--- config.mk ---
export PLATFORM = asap7
export DESIGN_NAME = seq_check
export DESIGN_NICKNAME = d
export VERILOG_FILES = /design/src/rtl/seq_pkg.sv /design/src/rtl/seq_timer.sv /design/src/rtl/seq_check.sv
export SDC_FILE = /design/constraint.sdc
export NUM_CORES = 1
export LEC_CHECK = 0
export BUFFER_PORTS_ARGS = -buffer_cell BUFx4_ASAP7_75t_R
export CAP_MARGIN = 20
export CORE_UTILIZATION = 45
export CORNER = TC
export CTS_BUF_LIST = BUFx8_ASAP7_75t_R
export CTS_CLUSTER_SIZE = 16
export DETAILED_ROUTE_END_ITERATION = 10
export GPL_ROUTABILITY_DRIVEN = 0
export PLACE_DENSITY = 0.68
export SYNTH_ARGS = -nofsm -noshare
export SYNTH_HDL_FRONTEND = slang
export SYNTH_HIERARCHICAL = 1
export SYNTH_MINIMUM_KEEP_SIZE = 0
export SYNTH_SLANG_ARGS = --single-unit
--- constraint.sdc ---
# times in ps, capacitances in fF
create_clock -name CLK -period 610 [get_ports CLK]
set_clock_uncertainty 5 [all_clocks]
set_input_delay 122 -clock CLK [delete_from_list [all_inputs] [get_ports CLK]]
set_output_delay 122 -clock CLK [all_outputs]
set_load 2 [all_outputs]
--- src/rtl/seq_pkg.sv ---
// Shared types and default timing constants for the sequence-memory game.
package seq_pkg;

    typedef enum logic [1:0] {
        ST_IDLE,
        ST_SHOW,
        ST_ENTRY,
        ST_RESULT
    } state_t;

    typedef logic [7:0] pattern_t;

    localparam int DEF_SHOW_CYCLES   = 100_000_000;
    localparam int DEF_RESULT_CYCLES = 200_000_000;
    localparam int DEF_MAX_TRIES     = 3;

    localparam pattern_t LEDS_ALL_ON  = 8'hFF;
    localparam pattern_t LEDS_ALL_OFF = 8'h00;

    function automatic int max_int(input int a, input int b);
        return (a > b) ? a : b;
    endfunction

endpackage

--- src/rtl/seq_timer.sv ---
// Loadable down-counter; done is high while the count sits at zero and it never wraps.
module seq_timer #(
    parameter int W = 8
) (
    input  logic         clk_i,
    input  logic         rst_i,
    input  logic         load_i,
    input  logic [W-1:0] load_val_i,
    input  logic         en_i,
    output logic         done_o
);

    logic [W-1:0] count_q;

    // NOTE: sequential state is always assigned with <= so every flop samples pre-edge values.
    always_ff @(posedge clk_i or posedge rst_i) begin
        if (rst_i) begin
            count_q <= '0;
        end else if (load_i) begin
            count_q <= load_val_i;
        end else if (en_i && (count_q != '0)) begin
            count_q <= count_q - 1'b1;
        end
    end

    assign done_o = (count_q == '0);

endmodule

--- src/rtl/seq_check.sv ---
// Show a captured 8-bit pattern, then let the user guess it on the switches within MAX_TRIES.
module seq_check
    import seq_pkg::*;
#(
    parameter int SHOW_CYCLES   = DEF_SHOW_CYCLES,
    parameter int RESULT_CYCLES = DEF_RESULT_CYCLES,
    parameter int MAX_TRIES     = DEF_MAX_TRIES
) (
    input  logic       CLK,
    input  logic       RST,
    input  logic       LD,
    input  logic [7:0] SEQ,
    input  logic [7:0] SW,
    input  logic       BTN,
    output logic [7:0] LEDS,
    output logic       BUSY,
    output logic       MISS,
    output logic       WIN,
    output logic       LOSE
);

    localparam int TW = $clog2(max_int(SHOW_CYCLES, RESULT_CYCLES) + 1);
    localparam logic [TW-1:0] SHOW_LOAD   = TW'(SHOW_CYCLES - 1);
    localparam logic [TW-1:0] RESULT_LOAD = TW'(RESULT_CYCLES - 1);
    localparam logic [3:0]    TRIES_INIT  = 4'(MAX_TRIES);

    state_t     state_q;
    pattern_t   target_q;
    logic [3:0] tries_q;
    pattern_t   leds_q;
    logic       busy_q, miss_q, win_q, lose_q;
    logic [1:0] btn_sync_q;
    logic       btn_prev_q;

    logic          submit, guess_ok, last_try;
    logic          tmr_load, tmr_en, tmr_done;
    logic [TW-1:0] tmr_val;

    always_ff @(posedge CLK or posedge RST) begin
        if (RST) begin
            btn_sync_q <= 2'b00;
            btn_prev_q <= 1'b0;
        end else begin
            btn_sync_q <= {btn_sync_q[0], BTN};
            btn_prev_q <= btn_sync_q[1];
        end
    end

    // Rising edge only, so a button already held when ENTRY begins never submits.
    assign submit   = btn_sync_q[1] & ~btn_prev_q;
    assign guess_ok = (SW == target_q);
    assign last_try = (tries_q <= 4'd1);

    // NOTE: every always_comb output gets a default first so no path leaves it unassigned (no latch).
    always_comb begin
        tmr_load = 1'b0;
        tmr_val  = '0;
        tmr_en   = 1'b0;
        case (state_q)
            ST_IDLE: begin
                tmr_load = LD;
                tmr_val  = SHOW_LOAD;
            end
            ST_SHOW:   tmr_en = 1'b1;
            ST_ENTRY: begin
                tmr_load = submit && (guess_ok || last_try);
                tmr_val  = RESULT_LOAD;
            end
            ST_RESULT: tmr_en = 1'b1;
            default: ;
        endcase
    end

    seq_timer #(.W(TW)) u_timer (
        .clk_i      (CLK),
        .rst_i      (RST),
        .load_i     (tmr_load),
        .load_val_i (tmr_val),
        .en_i       (tmr_en),
        .done_o     (tmr_done)
    );

    always_ff @(posedge CLK or posedge RST) begin
        if (RST) begin
            state_q  <= ST_IDLE;
            target_q <= '0;
            tries_q  <= '0;
            leds_q   <= LEDS_ALL_OFF;
            busy_q   <= 1'b0;
            miss_q   <= 1'b0;
            win_q    <= 1'b0;
            lose_q   <= 1'b0;
        end else begin
            miss_q <= 1'b0;
            case (state_q)
                ST_IDLE: begin
                    leds_q <= LEDS_ALL_OFF;
                    busy_q <= 1'b0;
                    win_q  <= 1'b0;
                    lose_q <= 1'b0;
                    if (LD) begin
                        target_q <= SEQ;
                        tries_q  <= TRIES_INIT;
                        leds_q   <= SEQ;
                        busy_q   <= 1'b1;
                        state_q  <= ST_SHOW;
                    end
                end
                ST_SHOW: begin
                    if (tmr_done) begin
                        leds_q  <= SW;
                        state_q <= ST_ENTRY;
                    end
                end
                ST_ENTRY: begin
                    leds_q <= SW;
                    if (submit) begin
                        if (guess_ok) begin
                            win_q   <= 1'b1;
                            leds_q  <= LEDS_ALL_ON;
                            state_q <= ST_RESULT;
                        end else if (!last_try) begin
                            tries_q <= tries_q - 4'd1;
                            miss_q  <= 1'b1;
                        end else begin
                            lose_q  <= 1'b1;
                            leds_q  <= LEDS_ALL_OFF;
                            state_q <= ST_RESULT;
                        end
                    end
                end
                ST_RESULT: begin
                    if (tmr_done) begin
                        win_q   <= 1'b0;
                        lose_q  <= 1'b0;
                        busy_q  <= 1'b0;
                        leds_q  <= LEDS_ALL_OFF;
                        state_q <= ST_IDLE;
                    end
                end
                default: state_q <= ST_IDLE;
            endcase
        end
    end

    assign LEDS = leds_q;
    assign BUSY = busy_q;
    assign MISS = miss_q;
    assign WIN  = win_q;
    assign LOSE = lose_q;

endmodule

# Word level (Yosys, flattened, before mapping)
# Cells that the tools add are included.
classes:
  reduce_logical: 18
  div: 0
  mul: 0
  eq_ne: 13
  bitwise_logic: 2
  n_mux: 38
  shifts: 0
  add_sub_neg: 2
  n_lt_le_gt_ge: 1
op_table:
  columns: ["cell", "n"]
  rows:
  - ["28-bit two-way mux", 2]
  - ["28-bit one-hot mux with 2 select lines", 1]
  - ["8-bit two-way mux", 6]
  - ["8-bit one-hot mux with 4 select lines", 1]
  - ["28-bit logical NOT", 1]
  - ["28-bit nonzero test", 1]
  - ["28-bit by 1-bit subtractor with 28-bit output (second input constant)", 1]
  - ["4-bit two-way mux", 4]
  - ["2-bit inequality test (second input constant)", 8]
  - ["5-bit AND reduction", 3]
  - ["1-bit two-way mux", 12]
  - ["2-bit two-way mux", 6]
  - ["8-bit equality test", 1]
  - ["2-bit one-hot mux with 4 select lines", 1]
  - ["4-bit one-hot mux with 2 select lines", 1]
  - ["1-bit one-hot mux with 3 select lines", 2]
  - ["2-bit AND reduction", 3]
  - ["2-bit nonzero test", 3]
  - ["2-bit equality test (second input constant)", 2]
  - ["4-bit by 1-bit <= comparator with 1-bit output (second input constant)", 1]
  - ["1-bit one-hot mux with 2 select lines", 2]
  - ["4-bit AND reduction", 1]
  - ["4-bit by 1-bit subtractor with 4-bit output (second input constant)", 1]
  - ["3-bit inequality test (second input constant)", 1]
  - ["8 further kinds", 9]
totals:
  ram_bits: 0
  memories: 0
  register_bits: 57
  elab_cells: 85
  romBits: 0
  latchBits: 0
  in_bits: 20
  output_inout_bits: 12

# Logic depth before layout (Yosys ltp)
# Gate-level depths: netlist (run 1).
depth:
  depth_word: 6
  depth_mapped: 10
  depth_no_buf: 9

# Cells and area by module
# Netlist (run 1), hierarchy kept.
modules_own_cells:
  columns: ["mod", "area_each_um2", "n_inst", "cells_per_inst", "seq_area_each_um2"]
  rows:
  - ["seq_timer", 28.344, 1, 214, 10.614]
  - ["seq_check", 24.407, 1, 168, 10.993]

# Worst setup path before layout (run 1)
# OpenSTA, ideal clock, no wires.
synth_path:
  path_kind: "input to register"
  from: "input SW[4]"
  to: "register u_timer.count_q[8]"
  setup_slack_ps: 216.1
  cell_stages: 10
  path_buffers: 1
  required_time_ps: 579.5
  setup_ps: 25.5
  t_arrival_ps: 363.4
  path_cell_list: "XOR2x1 -> AND4x2 -> AO21x2 -> AO21x2 -> INVx1 -> NAND2x1 -> AOI21x1 -> BUFx2 -> AO32x1 -> AOI21x1"
synth_between:
  elab_chain_len: 5
  word_cells_on_any_way: 6
  classes_between: "eq/ne: 1; mux: 2; reduce/logical: 3"
synth_rtl:
  columns: ["item", "line_no", "rtl"]
  rows:
  - ["start: declaration", "seq_check.sv:13", "input logic [7:0] SW,"]
  - ["8-bit equality test (*)", "seq_check.sv:51", "assign guess_ok = (SW == target_q);"]
  - ["1-bit logical OR (*)", "seq_check.sv:66", "tmr_load = submit && (guess_ok || last_try);"]
  - ["1-bit logical AND (*)", "seq_check.sv:66", null]
  - ["1-bit one-hot mux with 2 select lines (*)", "seq_check.sv:59", "case (state_q)"]
  - ["via tmr_load", "seq_check.sv:36", "logic tmr_load, tmr_en, tmr_done;"]
  - ["28-bit two-way mux / 2-bit nonzero test (equally long branches)", null, null]
  - ["end signal: assignment", "seq_timer.sv:20", "count_q <= load_val_i;"]
  - ["end signal: assignment", "seq_timer.sv:22", "count_q <= count_q - 1'b1;"]
  - ["end: declaration", "seq_timer.sv:13", "logic [W-1:0] count_q;"]
# Mark *: on every way through the listed nets, which the timed path passes. The rest lies on a longest branch.
# A chain may end at the register's enable or synchronous reset.

# Final worst setup path (run 1)
layout_path:
  from: "input SW[4]"
  to: "register u_timer.count_q[23]"
# The elaborated chain is that of the path after synthesis.

==> results of run 1 <==
worst min-delay path by stage:
stage / start / to / cells after the start / slack [ps]
2_1_floorplan: btn_sync_q[0] / btn_sync_q[1] / 1 / 42
5_1_grt: btn_sync_q[0] / btn_sync_q[1] / 1 / 45
3_5_place_dp: btn_sync_q[0] / btn_sync_q[1] / 1 / 44
6_report: btn_sync_q[0] / btn_sync_q[1] / 1 / 43
4_1_cts: btn_sync_q[0] / btn_sync_q[1] / 1 / 44
3_3_place_gp: btn_sync_q[0] / btn_sync_q[1] / 1 / 43
per-layer routing:
layer / global-route usage, % / wire length [um] / up-vias
M7: 0 / 0 / -
M3: 14.83 / 488 / 173
M2: 19.78 / 440 / 2201
M5: 3.085 / 32 / 0
M1: - / - / 1428
M6: 0 / 0 / 0
M4: 1.555 / 68 / 31
layout make-up:
| type | instances | area (um2) |
|---|---|---|
| multi-input combinational | 234 | 26.07 |
| clock inverter | 4 | 0.2624 |
| timing repair buffer | 34 | 3.543 |
| sequential | 57 | 21.61 |
| clock buffer | 10 | 1.750 |
| tap | 78 | 2.274 |
| fill | 589 | 52.56 |
| tie | 61 | 2.668 |
| inverter | 67 | 2.989 |
power by group through the flow:
stage	sequential, mW	clock (mW)	combinational [mW]
floorplan	0.179	0	0.113
global placement	0.183	0	0.134
detailed placement	0.184	0	0.136
CTS	0.182	0.101	0.137
global route	0.186	0.104	0.144
finish	0.182	0.0994	0.137
metrics by stage:
stage               cells  cell area [um2]
finish                545            61.16
global route          545            61.16
CTS                   545            61.16
detailed placement    531            59.15
global placement      530            58.95
floorplan             440            55.29
cell usage after synthesis, types with 12 or more instances:
cell         instances
INVx1               64
DFFASRHQNx1         57
AOI21x1             27
NAND2x1             24
OA21x2              21
AO21x1              20
AND4x1              19
AND2x2              16
AND3x1              16
AO32x1              13
AOI211x1            13
BUFx2               12
flip-flops by register name, indices dropped and copies added, names as in the netlist:
register / flops
LOSE: 1
BUSY: 1
target_q: 8
state_q: 2
u_timer/count_q: 28
LEDS: 8
btn_prev_q: 1
WIN: 1
btn_sync_q: 2
tries_q: 4
MISS: 1
cells by family after synthesis:
group / count (synthesis) / synth area share, %
AO/OA/AOI/OAI: 120 / 27.20
XOR/XNOR: 11 / 3.566
buffers and inverters: 88 / 9.370
flip-flops: 57 / 40.96
other: 3 / 0.2488
AND/OR/NAND/NOR: 103 / 18.66
worst reg2reg max path, stage by stage (launching register included):
cell	delay [ps]
DFFASRHQNx1	72
XOR2x1	32
AND4x2	24
AO21x2	36
AO21x2	31
INVx1	52
NAND2x1	26
AOI21x1	68
AND4x1	47
AO221x1	21
==> flow_metrics.tcl, run 1 <==
set metrics [dict create \
    status "finished clean" \
    grt_max_degree 49 \
    timing.rr.end "u_timer/count_q[23]" \
    via_per_inst 7.033 \
    crit_chain "BUFx4 -> XOR2x1 -> AND4x2 -> AO21x2 -> AO21x2 -> INVx1 -> NAND2x1 -> AOI21x1 -> AND4x1 -> AO221x1" \
    crit_top_cell "AO21x2" \
    fin_nets 484 \
    power.density_nw_per_um2 6847 \
    fin_tns_setup_ps 0 \
    final_common_cell "INVx1" \
    h-tree-depth 3 \
    fin_crit_ps 448.1 \
    n_antenna_cell 0 \
    cap_viol_max_count 0 \
    clock_latency_ps 52 \
    final_max_slew_viol_count 0 \
    yosys_warnings 33 \
    crit_family "compound AO/OA/AOI/OAI gates" \
    die_area_um2 164.5 \
    netSwitchingPower_mw 0.1463 \
    hpwl_um 715.7 \
    post-cts-setup-buffers 0 \
    wirelength_mm 1.029 \
    place_ws_ps 111.0 \
    fin_ws_ps 161.9 \
    synth_area_leaders "DFFASRHQNx1 (41%), AOI21x1 (6.0%), INVx1 (5.3%)" \
    tightest_slew_ps 248.4 \
    synth_top_area_share_pct 40.96 \
    hold_class "reg -> reg" \
    layout_common_cells "INVx1 (65), DFFASRHQNx1 (57), TIEHIx1 (57)" \
    path_buf_inv 2 \
    io_pins 32 \
    worst_path_max_delay_cell "AOI21x1" \
    cts_resized 0 \
    grt_pass1_vias 3516 \
    critPathLaunch "SW[4]" \
    path_class "in -> reg" \
    critPathMaxStageDelay_ps 67 \
    synthArstFlopShare_pct 100.0 \
    slew_headroom_pct 22.37 \
    endpoint "u_timer/count_q[23]" \
    syn2layout_area_growth_pct 15.95 \
    p_leak_nw 42.94 \
    worst_r2r_path_depth 9 \
    worstPathRequired_ps 637 \
    drt-initial-drc-count 129 \
    crit_path_end_kind "register" \
    grt_usage_pct 7.967 \
    p_comb_share_pct 32.7 \
    fin_util_pct 53.78 \
    drive_gt1_share_pct 23.77 \
    synth.avg_cell_area_um2 0.1381 \
    power_mw 0.4188 \
    p_clk_share_pct 23.7 \
    wl_per_cell_um 1.888 \
    p_int_mw 0.2725 \
    arrival_ps 475 \
    hold_buffers 0 \
    overflow 0 \
    route.detailed.drc 0 \
    fp.coreArea_um2 113.7 \
    switching_share_pct 34.92 \
    synth_ff_type "DFFASRHQNx1" \
    die_y_um 12.83 \
    io_buffers 31 \
    setup_viol_count_final 0 \
    cts_sinks 57 \
    vias 3833 \
    synth_top_area_cell "DFFASRHQNx1" \
    yosysSeqAreaShare_pct 40.96 \
    hold_viol 0 \
    worst_hold_slack_ps 42.82 \
    root_buffer "BUFx8" \
    ir_drop_mv 2.358 \
    first_pass_iters 3 \
    cts_tree "built" \
    worst-path-stages 10 \
    netlist_instances 382 \
    rows 39 \
    cp-start-kind "input pin" \
    initial_core_util_pct 46.38 \
    crit_fanout 20 \
    p_seq_share_pct 43.6 \
    fmax_mhz 2232 \
    dieWidth_um 12.83 \
    fin_crit_sh_pct 73.46 \
    rsz0062_at_grt "no" \
    reg2reg_slack_ps 178 \
    netlist_area_um2 52.75 \
    detail-route-antenna-nets 0 \
    synth_cell_types 40 \
    r2r-start "target_q[6]" \
    cts_buffer_depth 2 \
    clk_pin_slew_ps 14 \
    grt_pass1_wl_mm 1.699 \
    cts_made_buffers 9 \
    synth-seq-cells 57 \
]
Power figures use the tool's default switching activity.
==> inputs of run 2 (changes only) <==
- clock period: 610 -> 450 ps (I/O delays scaled with it)
==> run 2 against run 1 <==
  * Global-route usage about the same
  * Utilization is 0.36 points higher
  * Sequential share of layout area down 0.23 points
  * Worst setup slack lost 90 ps
  * Clock power rose by 48%
  * Combinational power up 36%
  * Flip-flop and latch count stayed put
  * Largest power group unchanged
  * Final cell count rose by 0.92%
  * Via count rose by 2.2%
  * Register-to-register slack worse by 110 ps
  * Highest routed layer unchanged
==> flow_metrics.tcl, run 2 (synthesis results as in run 1) <==
set metrics [dict create \
    status "finished clean" \
    crit_path_end_kind "register" \
    crit_fanout 20 \
    endpoint "u_timer/count_q[23]" \
    r2r-start "target_q[2]" \
    cap_viol_max_count 0 \
    worstPathRequired_ps 478 \
    cts_tree "built" \
    syn2layout_area_growth_pct 16.72 \
    die_y_um 12.83 \
    cts_sinks 57 \
    hold_class "in -> reg" \
    final_common_cell "INVx1" \
    path_class "reg -> reg" \
    arrival_ps 406 \
    h-tree-depth 3 \
    rsz0062_at_grt "no" \
    fin_tns_setup_ps 0 \
    wl_per_cell_um 1.862 \
    grt_usage_pct 7.931 \
    largest_reg_flops 28 \
    io_pins 32 \
    cts_made_buffers 9 \
    tightest_slew_ps 258.3 \
    fp.coreArea_um2 113.7 \
    dpl.cell_count 534 \
    timing.rr.end "u_timer/count_q[23]" \
    route.detailed.drc 0 \
    hold_buffers 0 \
    hpwl_um 708.9 \
    holdPathStages 1 \
    io_buffers 31 \
    drt-initial-drc-count 127 \
    fmax_mhz 2647 \
    cts_buffer_depth 2 \
    stdcell_count 550 \
    largest-register "u_timer/count_q" \
    nFillCells 591 \
    fin_nets 487 \
    initial_core_util_pct 46.38 \
    hold_viol 0 \
    root_buffer "BUFx8" \
    rows 39 \
    clock_latency_ps 52 \
    dieWidth_um 12.83 \
    vias 3917 \
    die_area_um2 164.5 \
    cts_resized 0 \
    fin_crit_ps 377.7 \
    grt_max_degree 49 \
    n_antenna_cell 0 \
    ir_drop_mv 3.450 \
    layout_common_cells "INVx1 (64), DFFASRHQNx1 (57), TIEHIx1 (57)" \
    first_pass_iters 4 \
    setup_viol_count_final 0 \
    p_leak_nw 43.46 \
    reg2reg_slack_ps 72 \
    grt_pass1_vias 3532 \
    clk_pin_slew_ps 14 \
    critPathLaunch "target_q[2]" \
    cp-start-kind "register" \
    overflow 0 \
    grt_pass1_wl_mm 1.691 \
    detail-route-antenna-nets 0 \
    wirelength_mm 1.024 \
    post-cts-setup-buffers 0 \
    worst_r2r_path_depth 9 \
    power.density_nw_per_um2 9412 \
    via_per_inst 7.122 \
    final_max_slew_viol_count 0 \
    drive_gt1_share_pct 24.79 \
    slew_headroom_pct 19.28 \
    fin_crit_sh_pct 83.94 \
]
==> run 2: changes by cell type in the layout (fill, tap and decap cells not counted), sizes merged <==
| cell | before | now |
|---|---|---|
| INV | 71 | 72 |
| BUF | 44 | 48 |
==> run 2: final cells by class <==
class	count	area [um2]	share of cell area, %
multi-input cells	234	26.07	42.34
clock inverters	5	0.3499	0.5683
inverters	67	2.989	4.854
well taps	78	2.274	3.694
clock buffers	11	1.925	3.126
repair buffers	37	3.689	5.991
flip-flops and latches	57	21.61	35.09
tie cells	61	2.668	4.333
==> run 2: how the worst min path moves through the flow <==
stage / startpoint / end / slack [ps]
floorplan: btn_sync_q[0] / btn_sync_q[1] / 42
global placement: btn_sync_q[0] / btn_sync_q[1] / 42
detailed placement: btn_sync_q[0] / btn_sync_q[1] / 44
CTS: BTN / btn_sync_q[0] / 40
global route: BTN / btn_sync_q[0] / 37
finish: BTN / btn_sync_q[0] / 41
==> run 2: through the flow <==
stage	hold slack, ps	util (%)	power, mW	area, um2	setup slack (ps)
floorplan	41.63	-	0.3959	55.29	69.35
global placement	42.35	52.14	0.4314	59.30	36.39
detailed placement	44.33	52.14	0.4342	59.30	33.96
CTS	39.63	54.14	0.5807	61.57	74.09
global route	37.30	54.14	0.6004	61.57	61.37
finish	41.05	54.14	0.5795	61.57	72.25
==> run 2: report_power, final <==
group / leakage, nW / switching (mW) / internal, mW
Sequential: 10.0 / 0.0520 / 0.195
Clock: 2.98 / 0.0608 / 0.0862
Combinational: 30.4 / 0.0889 / 0.0968
Total: 43.5 / 0.202 / 0.378
==> run 2: layer usage <==
layer / vias to the layer above / global-route usage, % / wire [um]
M7: - / 0 / 0
M6: 0 / 0 / 0
M5: 0 / 3.035 / 31
M4: 34 / 1.700 / 89
M3: 257 / 15.05 / 494
M2: 2192 / 19.24 / 408
M1: 1434 / - / -
==> run 2: worst max-delay path, cell delays in order, from the launching register on <==
cell and delay, ps:
DFFASRHQNx1 71, XOR2x1 33, AND4x2 25, AO21x2 36
AO21x2 31, INVx1 13, NAND2x1 14, AOI21x1 62
AND4x1 44, AO221x1 21
==> inputs of run 3 (changes only) <==
- PLACE_DENSITY: 0.68 -> 0.7
- clock period: 450 -> 327 ps (I/O delays scaled with it)
==> run 3 against run 2 <==
  * The flow now finishes with violations (setup timing)
  * Wire length up 7.1%
  * Critical path type unchanged
  * First-iteration DRC count increased by 9.4%
  * Flip-flop and latch count unchanged
  * Largest power group is now combinational cells
  * Final cell count up 10%
  * Sequential power increased by 28%
  * Utilization increased by 4.7 points
  * Critical path depth increased by 1
  * Worst setup slack worse by 76 ps
  * Via count is 5.5% higher
  * Largest cell class unchanged
==> flow_metrics.tcl, run 3 (synthesis results as in run 1) <==
set metrics [dict create \
    n_antenna_cell 0 \
    hold_buffers 0 \
    grt_max_degree 30 \
    violations "setup timing" \
    rows 39 \
    wl_per_cell_um 1.810 \
    stdcell_count 606 \
    grt_pass1_wl_mm 1.800 \
    crit_path_end_kind "register" \
    die_y_um 12.83 \
    overflow 0 \
    h-tree-depth 3 \
    fin_crit_sh_pct 101.1 \
    drt-initial-drc-count 139 \
    path_class "reg -> reg" \
    final_max_slew_viol_count 0 \
    fin_nets 543 \
    fin_tns_setup_ps -7.586 \
    power.density_nw_per_um2 12790 \
    rsz0062_at_grt "yes" \
    initial_core_util_pct 46.38 \
    tightest_slew_ps 97.68 \
    grt_pass1_vias 3725 \
    cp-start-kind "register" \
    p_leak_nw 52.55 \
    arrival_ps 359 \
    layout_common_cells "INVx1 (64), DFFASRHQNx1 (57), TIEHIx1 (57)" \
    route.detailed.drc 0 \
    io_buffers 31 \
    crit_fanout 7 \
    multi_input_area_um2 26.24 \
    fp.coreArea_um2 113.7 \
    fin_ws_ps -3.743 \
    die_area_um2 164.5 \
    grt_usage_pct 8.477 \
    ir_drop_mv 7.015 \
    vias 4132 \
    final_common_cell "INVx1" \
    nFillCells 596 \
    io_pins 32 \
    largest_reg_flops 28 \
    drive_gt1_share_pct 32.95 \
    largest-register "u_timer/count_q" \
    via_per_inst 6.818 \
    place_ws_ps -17.06 \
    clock_latency_ps 53 \
    status "finished with violations" \
    slew_headroom_pct 69.47 \
    hpwl_um 796 \
    fin_crit_ps 330.7 \
    wirelength_mm 1.097 \
    hold_viol 0 \
    cts_made_buffers 9 \
    clk_pin_slew_ps 15 \
    detail-route-antenna-nets 0 \
    cts_tree "built" \
    fmax_mhz 3024 \
    root_buffer "BUFx8" \
    cts_sinks 57 \
    dpl.cell_count 585 \
    power_mw 0.8559 \
    first_pass_iters 4 \
    worst_hold_slack_ps 15.56 \
    seqCellArea_um2 21.61 \
    syn2layout_area_growth_pct 26.81 \
    cts_buffer_depth 2 \
    worstPathRequired_ps 356 \
    hold_class "in -> reg" \
    cap_viol_max_count 0 \
    dieWidth_um 12.83 \
    setup_viol_count_final 5 \
]
-- run 3: cell count changes in the layout (fill, tap and decap cells not counted) --
cell,previous run,this run
BUFx3,6,56
BUFx6f,0,6
AND5x1,6,5
AND5x2,0,1
BUFx8,11,10
INVx3,3,4
-- run 3: where the power goes --
| part | switching (mW) | internal (mW) |
|---|---|---|
| Sequential | 0.0483 | 0.268 |
| Combinational | 0.160 | 0.185 |
| Clock | 0.0850 | 0.109 |
-- run 3: final cells by class --
cell class,instances,area share [%]
clock buffers,10,2.616
clock inverters,6,0.6103
inverters,67,4.490
multi-input cells,234,39.23
flip-flops and latches,57,32.30
well taps,78,3.400
tie cells,61,3.989
repair buffers,93,13.36
-- run 3: worst max-delay path: stages, from the launching register on --
cell,delay [ps]
DFFASRHQNx1,69
XOR2x1,32
AND4x2,23
AO21x2,26
AO21x2,27
INVx2,10
NAND2x1,12
AOI21x1,25
BUFx3,31
AND4x1,29
AO221x1,20
-- run 3: per-layer routing --
metal  global-route usage, %  part of all wire (%)  routed length, um
M7                         0                     0                  0
M4                     2.137                   9.4                103
M6                         0                     0                  0
M2                     20.97                    39                432
M3                     15.94                    48                529
M5                     2.659                   2.8                 31
-- run 3: worst paths after layout --
| path | startpoint | end | slack (ps) | cells past startpoint |
|---|---|---|---|---|
| max in group asynchronous | RST | u_timer/count_q[17] | 238 | 3 |
| min in group asynchronous | RST | target_q[1] | 47 | 3 |
| max | target_q[7] | u_timer/count_q[23] | -4 | 10 |
| min reg2reg | btn_sync_q[0] | btn_sync_q[1] | 43 | 1 |
| min | BTN | btn_sync_q[0] | 16 | 1 |
| max reg2reg | target_q[7] | u_timer/count_q[23] | -4 | 10 |
-- run 3: what timing repair did --
item	in CTS	in global routing
gates cloned	0	1
endpoints found under the setup margin	7	24
setup buffers	1	3
pin swaps	0	8
gates resized for setup	0	1
-- run 3: stage by stage --
stage | util, % | area [um2]
after global placement | 56.54 | 64.30
after floorplan | - | 55.72
after global routing | 58.82 | 66.89
final | 58.82 | 66.89
after detailed placement | 56.54 | 64.30
after CTS | 58.51 | 66.54
